$ cat config.mk
export PLATFORM = asap7
export DESIGN_NAME = lsu_mem_ctrl
export DESIGN_NICKNAME = d
export VERILOG_FILES = /design/src/rtl/lsu_mem_ctrl.sv
export SDC_FILE = /design/constraint.sdc
export NUM_CORES = 1
export LEC_CHECK = 0
export ABC_AREA = 1
export BUFFER_PORTS_ARGS = -buffer_cell BUFx2_ASAP7_75t_R
export CAP_MARGIN = 10
export CORE_ASPECT_RATIO = 1.25
export CORE_UTILIZATION = 25
export CORNER = WC
export DETAILED_ROUTE_END_ITERATION = 8
export PLACE_DENSITY = 0.5
export REMOVE_ABC_BUFFERS = 1
export SETUP_SLACK_MARGIN = 30.0
export SKIP_CTS_REPAIR_TIMING = 1
export SLEW_MARGIN = 20
export SYNTH_ARGS = -nofsm -noshare
export SYNTH_HDL_FRONTEND = slang
export SYNTH_SLANG_ARGS = --single-unit
$ cat constraint.sdc
# times in ps, capacitances in fF
create_clock -name clk -period 560 [get_ports clk]
set_input_delay 56 -clock clk [delete_from_list [all_inputs] [get_ports clk]]
set_output_delay 56 -clock clk [all_outputs]
set_load 5 [all_outputs]
$ cat src/rtl/lsu_mem_ctrl.sv
// Load/store unit memory controller: RV32I byte/half/word accesses onto a
// single-ported word memory, with read-modify-write for sub-word stores.
module lsu_mem_ctrl #(
  parameter int unsigned DEPTH_WORDS = 32
) (
  input  logic        clk,
  input  logic        reset,
  input  logic        req_valid,
  output logic        req_ready,
  input  logic        req_we,
  input  logic [2:0]  req_funct3,
  input  logic [31:0] req_addr,
  input  logic [31:0] req_wdata,
  output logic        resp_valid,
  input  logic        resp_ready,
  output logic [31:0] resp_rdata,
  output logic        resp_err,
  output logic [31:0] mem_addr,
  output logic        mem_wr_en,
  output logic [31:0] mem_wr_data,
  output logic        mem_rd_en,
  input  logic [31:0] mem_rd_data
);

  localparam int unsigned IDX_W = 30;

  typedef enum logic [1:0] {S_IDLE, S_READ, S_WRITE, S_RESP} state_t;

  state_t      r_state, w_state_nxt;
  logic        r_we, w_we_nxt;
  logic [2:0]  r_funct3, w_funct3_nxt;
  logic [31:0] r_addr, w_addr_nxt;
  logic [31:0] r_wdata, w_wdata_nxt;
  logic        r_err, w_err_nxt;
  logic [31:0] r_rdata, w_rdata_nxt;

  logic             w_mis, w_f3_bad, w_oor, w_req_err;
  logic [IDX_W-1:0] w_idx;
  logic [31:0]      w_rd_shift, w_load, w_merge;

  // State and latched request
  always_ff @(posedge clk or posedge reset) begin
    if (reset) begin
      r_state  <= S_IDLE;
      r_we     <= 1'b0;
      r_funct3 <= 3'b000;
      r_addr   <= 32'd0;
      r_wdata  <= 32'd0;
      r_err    <= 1'b0;
      r_rdata  <= 32'd0;
    end else begin
      r_state  <= w_state_nxt;
      r_we     <= w_we_nxt;
      r_funct3 <= w_funct3_nxt;
      r_addr   <= w_addr_nxt;
      r_wdata  <= w_wdata_nxt;
      r_err    <= w_err_nxt;
      r_rdata  <= w_rdata_nxt;
    end
  end

  // Request legality, load extraction, sub-word merge, next state, outputs
  always_comb begin
    w_state_nxt  = r_state;
    w_we_nxt     = r_we;
    w_funct3_nxt = r_funct3;
    w_addr_nxt   = r_addr;
    w_wdata_nxt  = r_wdata;
    w_err_nxt    = r_err;
    w_rdata_nxt  = r_rdata;
    w_mis        = 1'b0;
    w_f3_bad     = 1'b0;

    w_idx = req_addr[31:2];
    w_oor = (w_idx >= IDX_W'(DEPTH_WORDS));
    case (req_funct3)
      3'b000: w_mis = 1'b0;
      3'b001: w_mis = req_addr[0];
      3'b010: w_mis = |req_addr[1:0];
      3'b100: w_f3_bad = req_we;
      3'b101: begin
        w_mis    = req_addr[0];
        w_f3_bad = req_we;
      end
      default: w_f3_bad = 1'b1;
    endcase
    w_req_err = w_mis | w_f3_bad | w_oor;

    w_rd_shift = mem_rd_data >> {r_addr[1:0], 3'b000};
    case (r_funct3)
      3'b000:  w_load = {{24{w_rd_shift[7]}}, w_rd_shift[7:0]};
      3'b100:  w_load = {24'd0, w_rd_shift[7:0]};
      3'b001:  w_load = {{16{w_rd_shift[15]}}, w_rd_shift[15:0]};
      3'b101:  w_load = {16'd0, w_rd_shift[15:0]};
      default: w_load = mem_rd_data;
    endcase

    w_merge = mem_rd_data;
    if (r_funct3[1:0] == 2'b00) w_merge[{r_addr[1:0], 3'b000} +: 8] = r_wdata[7:0];
    else                        w_merge[{r_addr[1], 4'b0000} +: 16] = r_wdata[15:0];

    case (r_state)
      S_IDLE: begin
        if (req_valid) begin
          w_we_nxt     = req_we;
          w_funct3_nxt = req_funct3;
          w_addr_nxt   = req_addr;
          w_wdata_nxt  = req_wdata;
          w_err_nxt    = w_req_err;
          w_rdata_nxt  = 32'd0;
          if (w_req_err)                         w_state_nxt = S_RESP;
          else if (req_we && req_funct3 == 3'b010) w_state_nxt = S_WRITE;
          else                                   w_state_nxt = S_READ;
        end
      end
      S_READ: begin
        if (r_we) begin
          w_wdata_nxt = w_merge;
          w_state_nxt = S_WRITE;
        end else begin
          w_rdata_nxt = w_load;
          w_state_nxt = S_RESP;
        end
      end
      S_WRITE: w_state_nxt = S_RESP;
      S_RESP:  if (resp_ready) w_state_nxt = S_IDLE;
      default: w_state_nxt = S_IDLE;
    endcase

    req_ready   = (r_state == S_IDLE);
    mem_rd_en   = (r_state == S_READ);
    mem_wr_en   = (r_state == S_WRITE);
    mem_addr    = (mem_rd_en || mem_wr_en) ? {2'b00, r_addr[31:2]} : 32'd0;
    mem_wr_data = mem_wr_en ? r_wdata : 32'd0;
    resp_valid  = (r_state == S_RESP);
    resp_rdata  = resp_valid ? r_rdata : 32'd0;
    resp_err    = resp_valid & r_err;
  end

endmodule
==> results by group, run 1 <==
Logic synthesis
  • Cells after Synth: approximately 840
  • Synthesized cell area: approximately 100 um2
  • Synth cell types: 29
  • Synth cell count leaders: 107 x NOR2x1, 103 x DFFASRHQNx1, 103 x INVx1
  • Synth Warn #: 1
  • Mean cell area of the mapped netlist: 0.124 um2
  • Synth top area share: a little under two fifths
  • Flops & latches, synth: approximately 100
  • Asr flop ratio synth: between 90% and 100%
  • Top cells by area, synth: DFFASRHQNx1 37%, NOR2x1 8.9%, AO21x1 7.9%
  • Top FF cell, synth: DFFASRHQNx1
  • Seq/Total Area, Yosys: 37.3%
  • Area leader, netlist: DFFASRHQNx1
  • Most frequent cell after synthesis: NOR2x1

Critical path
  • Buf+Inv Stages, Crit Path: 4
  • CP Launch Type: flop
  • CP max stage delay: roughly 120 ps
  • Crit-path slowest cell: DFFASRHQNx1
  • R2R Setup Slk: between 50 and 60 ps
  • WP data required: about 500 ps
  • Most frequent CP cell: NOR2x1
  • Crit path max-delay family: buffers and inverters
  • Max Fanout on Critical Path: 30
  • Crit Path Category: flop to primary output
  • Cell Chain, Critical Path: INVx2, NOR2x1, BUFx10, NOR2x1, BUFx10, NOR2x1, BUFx2
  • CP Capture Type: primary output
  • Reg2Reg Launch Point: r_state[1]
  • Crit path from: r_state[1]
  • Reg2reg path depth: 8
  • Critical R2R Capture: r_addr[15]
  • CP arrival: about 460 ps

STA
  • Max-slew violations: 0
  • Slew of the pin with the lowest slew margin: slightly above 200 ps
  • Slew HR: a little under two fifths
  • Clk_skew: ~5.7 ps
  • Final Hold Violating Endpoints: 0
  • Fmax: between 1500 and 2000 MHz
  • Final period utilization: about 90%
  • Post-Route Setup TNS: 0 ps
  • Minimum clock period: roughly 520 ps
  • # setup viols final: 0
  • Hold Slack: between 2 and 3 ps
  • RSZ-0062 raised after global routing: yes
  • Setup WS post-layout: 43.6 ps

Drt
  • Via count: around 8500
  • M3 wire length: roughly 1.4 mm
  • Per-cell routed wire length: around 2.3 um
  • Antenna-violating nets left: 0
  • Wire length on M2: 1.28 mm
  • DRT Wirelength: between 3 and 4 mm
  • Initial DRC Count: 118
  • Routed vias/inst: ~6.4
  • DR DRC count: 0
  • DR pass1 iterations: 4
  • WL M4: 236 um

GRT
  • Largest net degree at the start of global routing: 52
  • M2 GRT Util: between 10% and 20%
  • First-pass GRT wire length: between 4 and 5 mm
  • Global-route usage over all layers: ~7.3%
  • GR M4 Demand/Resource: slightly below 2%
  • GR Overflow Total: 0
  • Global route hottest layer: M2
  • Number of global-route vias before repair: 7794
  • M3 Use GR: 13.6%

Final layout
  • Antenna cells: 0
  • Layout cell share with drive strength beyond 1: a little under a third
  • Nets@finish: 1268
  • Area growth, synth to finish: 26.3%
  • Fin cells: 1337
  • Post-route cell area: approximately 130 um2
  • Final Util: 31.9%

Hold path
  • Worst Hold End: r_wdata[9]
  • Worst hold path type: input port to flop
  • Hold Startpoint: req_wdata[9]
  • Hold path depth: 3

Floorplan
  • Top-level port count: 205
  • Die height: 24.9 um
  • Row cnt: between 80 and 90
  • Total core area: a little over 400 um2
  • Die area: just over 500 um2
  • Initial Util: approximately a quarter
  • Chip width: ~20 um

Clocking
  • Clock transition at path regs: slightly above 30 ps
  • CTS tree: built
  • Clock Tree Root: BUFx8
  • CTS buffer count: 9
  • # clock sinks: 103
  • CTS H-tree lvls: 3
  • Clk buf depth: 2
  • Worst skew pair latency: 84 ps

Pwr
  • Pwr/cell area: between 9000 and 10000 nW/um2
  • Total chip power: around 1.3 mW
  • Max VDD drop: roughly 2.3 mV
  • Leak Pwr: 1330 nW

Placed design
  • Port Buf Inserts: between 200 and 250
  • Final GP Congestion: 0.557
  • Post-DP HPWL: about 2.4 mm
  • Place WS: ~46 ps
  • Placed insts: 1286
  • Dpl cell area: approximately 130 um2

Status
  • Status: finished clean

Run
  • MaxCap Viol Count: 0
==> placed cells by master, fill, tap and decap left out, types with 3 or more instances in the layout <==
| cell type | Yosys | routed |
|---|---|---|
| BUFx2 | 54 | 254 |
| NOR2x1 | 107 | 107 |
| DFFASRHQNx1 | 103 | 103 |
| TIEHIx1 | 1 | 103 |
| INVx1 | 103 | 99 |
| AO21x1 | 95 | 95 |
| NAND2x1 | 82 | 82 |
| AND3x1 | 64 | 64 |
| AND2x2 | 53 | 53 |
| OAI21x1 | 50 | 50 |
| AOI22x1 | 36 | 36 |
| AOI21x1 | 34 | 34 |
| OA21x2 | 14 | 14 |
| OR3x1 | 10 | 10 |
| OAI22x1 | 10 | 10 |
| BUFx8 | 0 | 9 |
| BUFx3 | 3 | 6 |
| INVx2 | 3 | 5 |
| OA211x2 | 5 | 5 |
| INVx3 | 0 | 4 |
| OR2x2 | 3 | 3 |
| BUFx6f | 3 | 3 |
==> how the worst max path moves through the flow <==
stage | slack, ps | endpoint | cells past startpoint
2_1_floorplan | -611 | r_wdata[0] | 7
3_3_place_gp | 52 | r_rdata[5] | 7
3_5_place_dp | 46 | r_rdata[1] | 7
4_1_cts | -31 | mem_addr[9] | 7
5_1_grt | 26 | mem_addr[24] | 7
6_report | 44 | mem_addr[2] | 7
==> flip-flops by register name, summed over array words and instances (netlist names) <==
signal	flops
r_addr	32
r_err	1
r_funct3	3
r_rdata	32
r_state	2
r_wdata	32
r_we	1
==> layer usage <==
| metal | share of wire, % | vias up |
|---|---|---|
| M4 | 7.7 | 117 |
| M3 | 45 | 444 |
| M5 | 5.2 | 2 |
| M1 | - | 3284 |
| M7 | 0 | - |
| M6 | 0 | 2 |
| M2 | 42 | 4696 |
==> report_power, final <==
group	leakage [nW]	switching (mW)	internal, mW
Sequential	237	0.0573	0.273
Combinational	1050	0.505	0.315
Clock	40.7	0.0676	0.0490
==> logic make-up after synthesis <==
logic type	Yosys count	share of synthesized area [%]
compound gates	250	26.6
buf+inv	168	9.10
simple gates	321	26.9
other cells	2	0.0836
flops	103	37.3
==> tightest hold or removal path, stage by stage <==
cell and delay [ps]:
BUFx2 24, AOI21x1 17, AOI21x1 15
==> final cells by class <==
cell class,instances,area (um2)
Timing Repair Buffer,267,20.1
Sequential cell,103,39.0
Clock buffer,9,1.57
Tap cell,168,4.90
Fill cell,2143,282
Multi-Input combinational cell,571,56.0
Inverter,107,4.87
Tie cell,105,4.59
Clock inverter,7,1.09
Power figures use the tool's default switching activity.
==> run 2: changes to the inputs <==
--- a/config.mk
+++ b/config.mk
@@ -9,10 +9,11 @@
 export BUFFER_PORTS_ARGS = -buffer_cell BUFx2_ASAP7_75t_R
 export CAP_MARGIN = 10
 export CORE_ASPECT_RATIO = 1.25
-export CORE_UTILIZATION = 25
+export CORE_MARGIN = 2
+export CORE_UTILIZATION = 50
 export CORNER = WC
 export DETAILED_ROUTE_END_ITERATION = 8
-export PLACE_DENSITY = 0.5
+export PLACE_DENSITY = 0.82
 export REMOVE_ABC_BUFFERS = 1
 export SETUP_SLACK_MARGIN = 30.0
 export SKIP_CTS_REPAIR_TIMING = 1
==> run 2 against run 1 <==
Compared with the run above: register-to-register slack worse by 5 ps; die area down 32%; setup slack got worse by 16 ps; flip-flop and latch count did not move; cell count is 2.3% higher; power is 2.0% higher; utilization up 35 points; maximum frequency fell by 3.0%; clock power is 16% lower; count of clock-buffer cells in the layout unchanged; clock skew increased by 3.9 ps; combinational power increased by 5.6%; largest cell class unchanged.
==> results by group, run 2 (synthesized netlist as in run 1, its figures left out) <==
Status
  • Status: finished clean

Final layout
  • Most frequent cells in the layout: 304 x BUFx2, 105 x NOR2x1, 103 x DFFASRHQNx1, 103 x TIEHIx1, 99 x INVx1
  • FF/Latch Area: ~39 um2
  • Area growth, synth to finish: 31.8%
  • Final Util: 67.4%
  • Layout cell share with drive strength beyond 1: 36.2%
  • Commonest non-fill, non-tap cell in the layout: BUFx2
  • Nets@finish: 1349
  • # fillers: 1074
  • Multi-input gate area: between 50 and 60 um2
  • Antenna cells: 0
  • Post-route cell area: ~140 um2
  • Largest regs: r_addr x32, r_rdata x32, r_wdata x32

Clocking
  • Clock Tree Root: BUFx4
  • Clock transition at path regs: approximately 51 ps
  • Clk buf depth: 2
  • CTS tree: built
  • # clock sinks: between 100 and 150
  • CTS buffer count: 9
  • CTS H-tree lvls: 3
  • Worst skew pair latency: 101 ps

STA
  • Final period utilization: 95.0%
  • Setup WS post-layout: approximately 28 ps
  • Clk_skew: between 9 and 10 ps
  • Max-slew violations: 0
  • Minimum clock period: around 530 ps
  • Fmax: approximately 1900 MHz
  • Hold Slack: just under 6 ps
  • Slew of the pin with the lowest slew margin: just over 200 ps
  • RSZ-0062 raised after global routing: yes
  • Final Hold Violating Endpoints: 0
  • # setup viols final: 0
  • Slew HR: a little over a third

Floorplan
  • Die area: between 300 and 400 um2
  • Chip width: 16.9 um
  • Die height: approximately 20 um
  • Row cnt: between 50 and 60
  • Initial Util: roughly half
  • Total core area: 205 um2
  • Top-level port count: between 200 and 250

Drt
  • Via count: roughly 9000
  • Initial DRC Count: 200
  • DRT Wirelength: approximately 3.0 mm
  • Antenna-violating nets left: 0
  • DR DRC count: 0
  • Routed vias/inst: around 6.7
  • DR pass1 iterations: 4
  • Per-cell routed wire length: 2.17 um

Placed design
  • Place WS: 31.5 ps
  • Post-DP HPWL: between 2 and 2.5 mm
  • Final GP Congestion: 0.590
  • Port Buf Inserts: just over 200
  • Dpl cell area: approximately 130 um2

GRT
  • Number of global-route vias before repair: ~7700
  • Largest net degree at the start of global routing: 73
  • GR Overflow Total: 0
  • First-pass GRT wire length: ~4.2 mm
  • Global-route usage over all layers: about a tenth

Pwr
  • Flop pwr share: 25.3%
  • Clock Power Share: under 10%
  • Internal power: 0.649 mW
  • Comb pwr share: 67.1%
  • Pwr/cell area: ~9400 nW/um2
  • Max VDD drop: 3.37 mV
  • Sw frac: between 40% and 50%
  • Total chip power: roughly 1.3 mW
  • Leak Pwr: ~1400 nW
  • Psw: between 0.6 and 0.7 mW

Critical path
  • Crit Path Category: flop to primary output
  • CP Capture Type: primary output
  • CP Launch Type: flop
  • WP data required: 504 ps
  • Max Fanout on Critical Path: 7
  • CP arrival: about 480 ps

Hold path
  • Worst hold path type: input port to flop

Run
  • MaxCap Viol Count: 0
run 2: changes by cell type in the layout (fill, tap and decap cells not counted), moves of 3 or more:
cell and delta:
BUFx3 +24, BUFx4 +9, INVx3 -3, BUFx6f +4, BUFx2 +50, BUFx8 -9
run 2: cell type report:
cell class | instances | share of cell area [%]
Tap cell | 118 | 2.49
Clock buffer | 9 | 0.666
Sequential cell | 103 | 28.3
Multi-Input combinational cell | 571 | 40.7
Tie cell | 105 | 3.33
Inverter | 107 | 3.53
Clock inverter | 7 | 1.17
Timing Repair Buffer | 348 | 19.8
run 2: worst paths after layout:
check / from / endpoint / slack, ps / depth (start not counted)
worst max-delay path: r_state[0] / mem_addr[20] / 28 / 6
worst min-delay path: req_wdata[4] / r_wdata[4] / 6 / 4
worst max register to register: r_state[1] / r_wdata[22] / 48 / 8
worst min register to register: r_wdata[23] / r_wdata[23] / 81 / 1
max in group asynchronous: reset / r_rdata[17] / 386 / 6
min in group asynchronous: reset / r_rdata[30] / 14 / 4
run 2: power by group through the flow:
stage / clock network (mW) / registers, mW / logic [mW]
after floorplan: 0 / 0.336 / 0.638
after global placement: 0 / 0.330 / 0.801
after detailed placement: 0 / 0.332 / 0.809
after CTS: 0.0987 / 0.327 / 0.811
after global routing: 0.104 / 0.332 / 0.905
final: 0.0981 / 0.327 / 0.867
run 2: layer usage:
| metal | GRT usage [%] | up-vias | wire length (um) |
|---|---|---|---|
| M1 | - | 3446 | - |
| M2 | 19.6 | 4849 | 915 |
| M3 | 19.3 | 652 | 1510 |
| M4 | 2.97 | 163 | 336 |
| M5 | 5.38 | 0 | 212 |
| M6 | 0 | 0 | 0 |
| M7 | 0 | - | 0 |
run 2: worst max-delay path: stages, from the launching register on:
cell and delay [ps]:
DFFASRHQNx1 136, BUFx6f 46, AND2x2 41, NOR2x2 42, BUFx6f 45, NOR2x1 16
BUFx2 45
run 2: metrics by stage:
stage | TNS (ps) | std cells
6_report | 0 | 1368
5_1_grt | 0 | 1368
4_1_cts | -1287 | 1250
3_5_place_dp | 0 | 1234
3_3_place_gp | 0 | 1234
2_1_floorplan | -50597 | 886
==> run 3: changes to the inputs <==
--- a/config.mk
+++ b/config.mk
@@ -6,14 +6,14 @@
 export NUM_CORES = 1
 export LEC_CHECK = 0
 export ABC_AREA = 1
-export BUFFER_PORTS_ARGS = -buffer_cell BUFx2_ASAP7_75t_R
+export BUFFER_PORTS_ARGS = -buffer_cell BUFx3_ASAP7_75t_R
 export CAP_MARGIN = 10
 export CORE_ASPECT_RATIO = 1.25
 export CORE_MARGIN = 2
 export CORE_UTILIZATION = 50
 export CORNER = WC
 export DETAILED_ROUTE_END_ITERATION = 8
-export PLACE_DENSITY = 0.82
+export PLACE_DENSITY = 0.79
 export REMOVE_ABC_BUFFERS = 1
 export SETUP_SLACK_MARGIN = 30.0
 export SKIP_CTS_REPAIR_TIMING = 1
==> constraint.sdc (replaced) <==
# times in ps, capacitances in fF
create_clock -name clk -period 609 [get_ports clk]
set_input_delay 60.9 -clock clk [delete_from_list [all_inputs] [get_ports clk]]
set_output_delay 60.9 -clock clk [all_outputs]
set_load 5 [all_outputs]
==> run 3 against run 2 <==
Compared with the run above: the run now ends with negative hold slack unresolved; register-to-register slack better by 23 ps; worst hold slack worse by 7.9 ps; critical path depth unchanged; sequential share of layout area up 0.47 points; first-iteration DRC count down 24%; count of clock-buffer cells in the layout unchanged; utilization down 1.1 points; final area down 1.6%.
==> results by group, run 3 (synthesized netlist as in run 1, its figures left out) <==
Critical path
  • Buf+Inv Stages, Crit Path: 3
  • CP Capture Type: primary output
  • WP data required: around 550 ps
  • CP Launch Type: flop
  • CP max stage delay: 123 ps
  • Crit-path slowest cell: DFFASRHQNx1
  • Max Fanout on Critical Path: 21
  • CP arrival: roughly 500 ps
  • R2R Setup Slk: a little over 70 ps
  • Cell Chain, Critical Path: BUFx3, AND2x2, NOR2x1, BUFx5, NOR2x1, BUFx3
  • Crit path max-delay family: buffers and inverters
  • Crit Path Category: flop to primary output

GRT
  • Number of global-route vias before repair: 7787
  • GR Overflow Total: 0
  • First-pass GRT wire length: 4.22 mm
  • Global-route usage over all layers: between 9 and 10%
  • Largest net degree at the start of global routing: 63

Floorplan
  • Chip width: 16.9 um
  • Total core area: ~200 um2
  • Top-level port count: 205
  • Initial Util: about half
  • Die area: about 340 um2
  • Row cnt: just under 60
  • Die height: 20.2 um

Clocking
  • CTS buffer count: 9
  • Worst skew pair latency: approximately 100 ps
  • Clock transition at path regs: about 50 ps
  • Clock Tree Root: BUFx4
  • Clk buf depth: 2
  • CTS tree: built
  • CTS H-tree lvls: 3
  • # clock sinks: slightly above 100

Final layout
  • Layout cell share with drive strength beyond 1: approximately a third
  • # fillers: 1134
  • Post-route cell area: between 100 and 150 um2
  • Area growth, synth to finish: 29.6%
  • Commonest non-fill, non-tap cell in the layout: BUFx3
  • FF/Latch Area: just under 40 um2
  • Nets@finish: 1299
  • Antenna cells: 0
  • Largest regs: r_addr x32, r_rdata x32, r_wdata x32
  • Multi-input gate area: roughly 56 um2
  • Most frequent cells in the layout: 208 x BUFx3, 106 x NOR2x1, 103 x DFFASRHQNx1, 103 x TIEHIx1, 99 x INVx1

Pwr
  • Max VDD drop: roughly 3.6 mV
  • Clock Power Share: about 7.3%
  • Pwr/cell area: about 8700 nW/um2
  • Comb pwr share: 67.1%
  • Leak Pwr: ~1500 nW
  • Flop pwr share: 25.6%
  • Psw: roughly 0.58 mW
  • Total chip power: approximately 1.2 mW
  • Internal power: between 0.5 and 0.6 mW
  • Sw frac: around 50%

STA
  • Clk_skew: 7.84 ps
  • Final period utilization: between 90% and 100%
  • Fmax: between 1500 and 2000 MHz
  • Minimum clock period: 559 ps
  • Hold Slack: -2.11 ps
  • Slew HR: 24.5%
  • Max-slew violations: 0
  • RSZ-0062 raised after global routing: no
  • Setup WS post-layout: between 40 and 50 ps
  • # setup viols final: 0
  • Post-Route Setup TNS: 0 ps
  • Slew of the pin with the lowest slew margin: between 200 and 250 ps
  • Final Hold Violating Endpoints: 8

Placed design
  • Dpl cell area: between 100 and 150 um2
  • Post-DP HPWL: 2.23 mm
  • Port Buf Inserts: 202
  • Final GP Congestion: 0.571
  • Place WS: 54.4 ps

Drt
  • Initial DRC Count: roughly 150
  • DRT Wirelength: 2.84 mm
  • Per-cell routed wire length: about 2.2 um
  • Via count: between 8000 and 9000
  • Routed vias/inst: ~6.6
  • Antenna-violating nets left: 0
  • DR pass1 iterations: 4
  • DR DRC count: 0

Run
  • MaxCap Viol Count: 0

Status
  • Failing checks: negative hold slack
  • Status: finished with violations

Hold path
  • Worst hold path type: input port to asynchronous set/reset pin
## run 3: through the flow
| stage | cells | utilization, % |
|---|---|---|
| 3_3_place_gp | 1233 | 62.4 |
| 2_1_floorplan | 886 | - |
| 4_1_cts | 1249 | 63.6 |
| 3_5_place_dp | 1233 | 62.4 |
| 5_1_grt | 1318 | 66.3 |
| 6_report | 1318 | 66.3 |
## run 3: worst register-to-register path, delay by kind of cell, from the launching register on
family	cells	stage delay (ps)
buffers and inverters	3	157
flip-flops	1	156
AO/OA/AOI/OAI	3	146
AND/OR/NAND/NOR	1	54
## run 3: per-layer routing
metal,up-vias,GRT usage (%),wire length (um)
M1,3346,-,-
M2,4622,19.8,927
M3,585,19.3,1390
M4,155,2.91,293
M5,0,5.12,230
M6,0,0,0
M7,-,0,0
## run 3: area by class of cell
cell class	count	area share, %
Sequential cell	103	28.8
Clock inverter	7	1.13
Inverter	107	3.59
Tap cell	118	2.54
Clock buffer	9	0.677
Tie cell	105	3.38
Multi-Input combinational cell	571	41.3
Timing Repair Buffer	298	18.6
## run 3: power by group through the flow
stage | clock (mW) | sequential, mW | combinational [mW]
2_1_floorplan | 0 | 0.309 | 0.587
3_3_place_gp | 0 | 0.305 | 0.761
3_5_place_dp | 0 | 0.306 | 0.768
4_1_cts | 0.0867 | 0.301 | 0.771
5_1_grt | 0.0914 | 0.305 | 0.825
6_report | 0.0858 | 0.301 | 0.789
## run 3: path summary, 6_finish.rpt
check                                startpoint      endpoint  cells after the start
worst max register to register        r_addr[0]   r_wdata[21]                      7
min in group clk                mem_rd_data[16]   r_wdata[16]                      3
max in group asynchronous                 reset    r_wdata[4]                      3
worst min register to register      r_wdata[16]   r_wdata[16]                      1
worst min-delay path                      reset    r_rdata[6]                      2
worst max-delay path                 r_state[0]  mem_addr[10]                      6
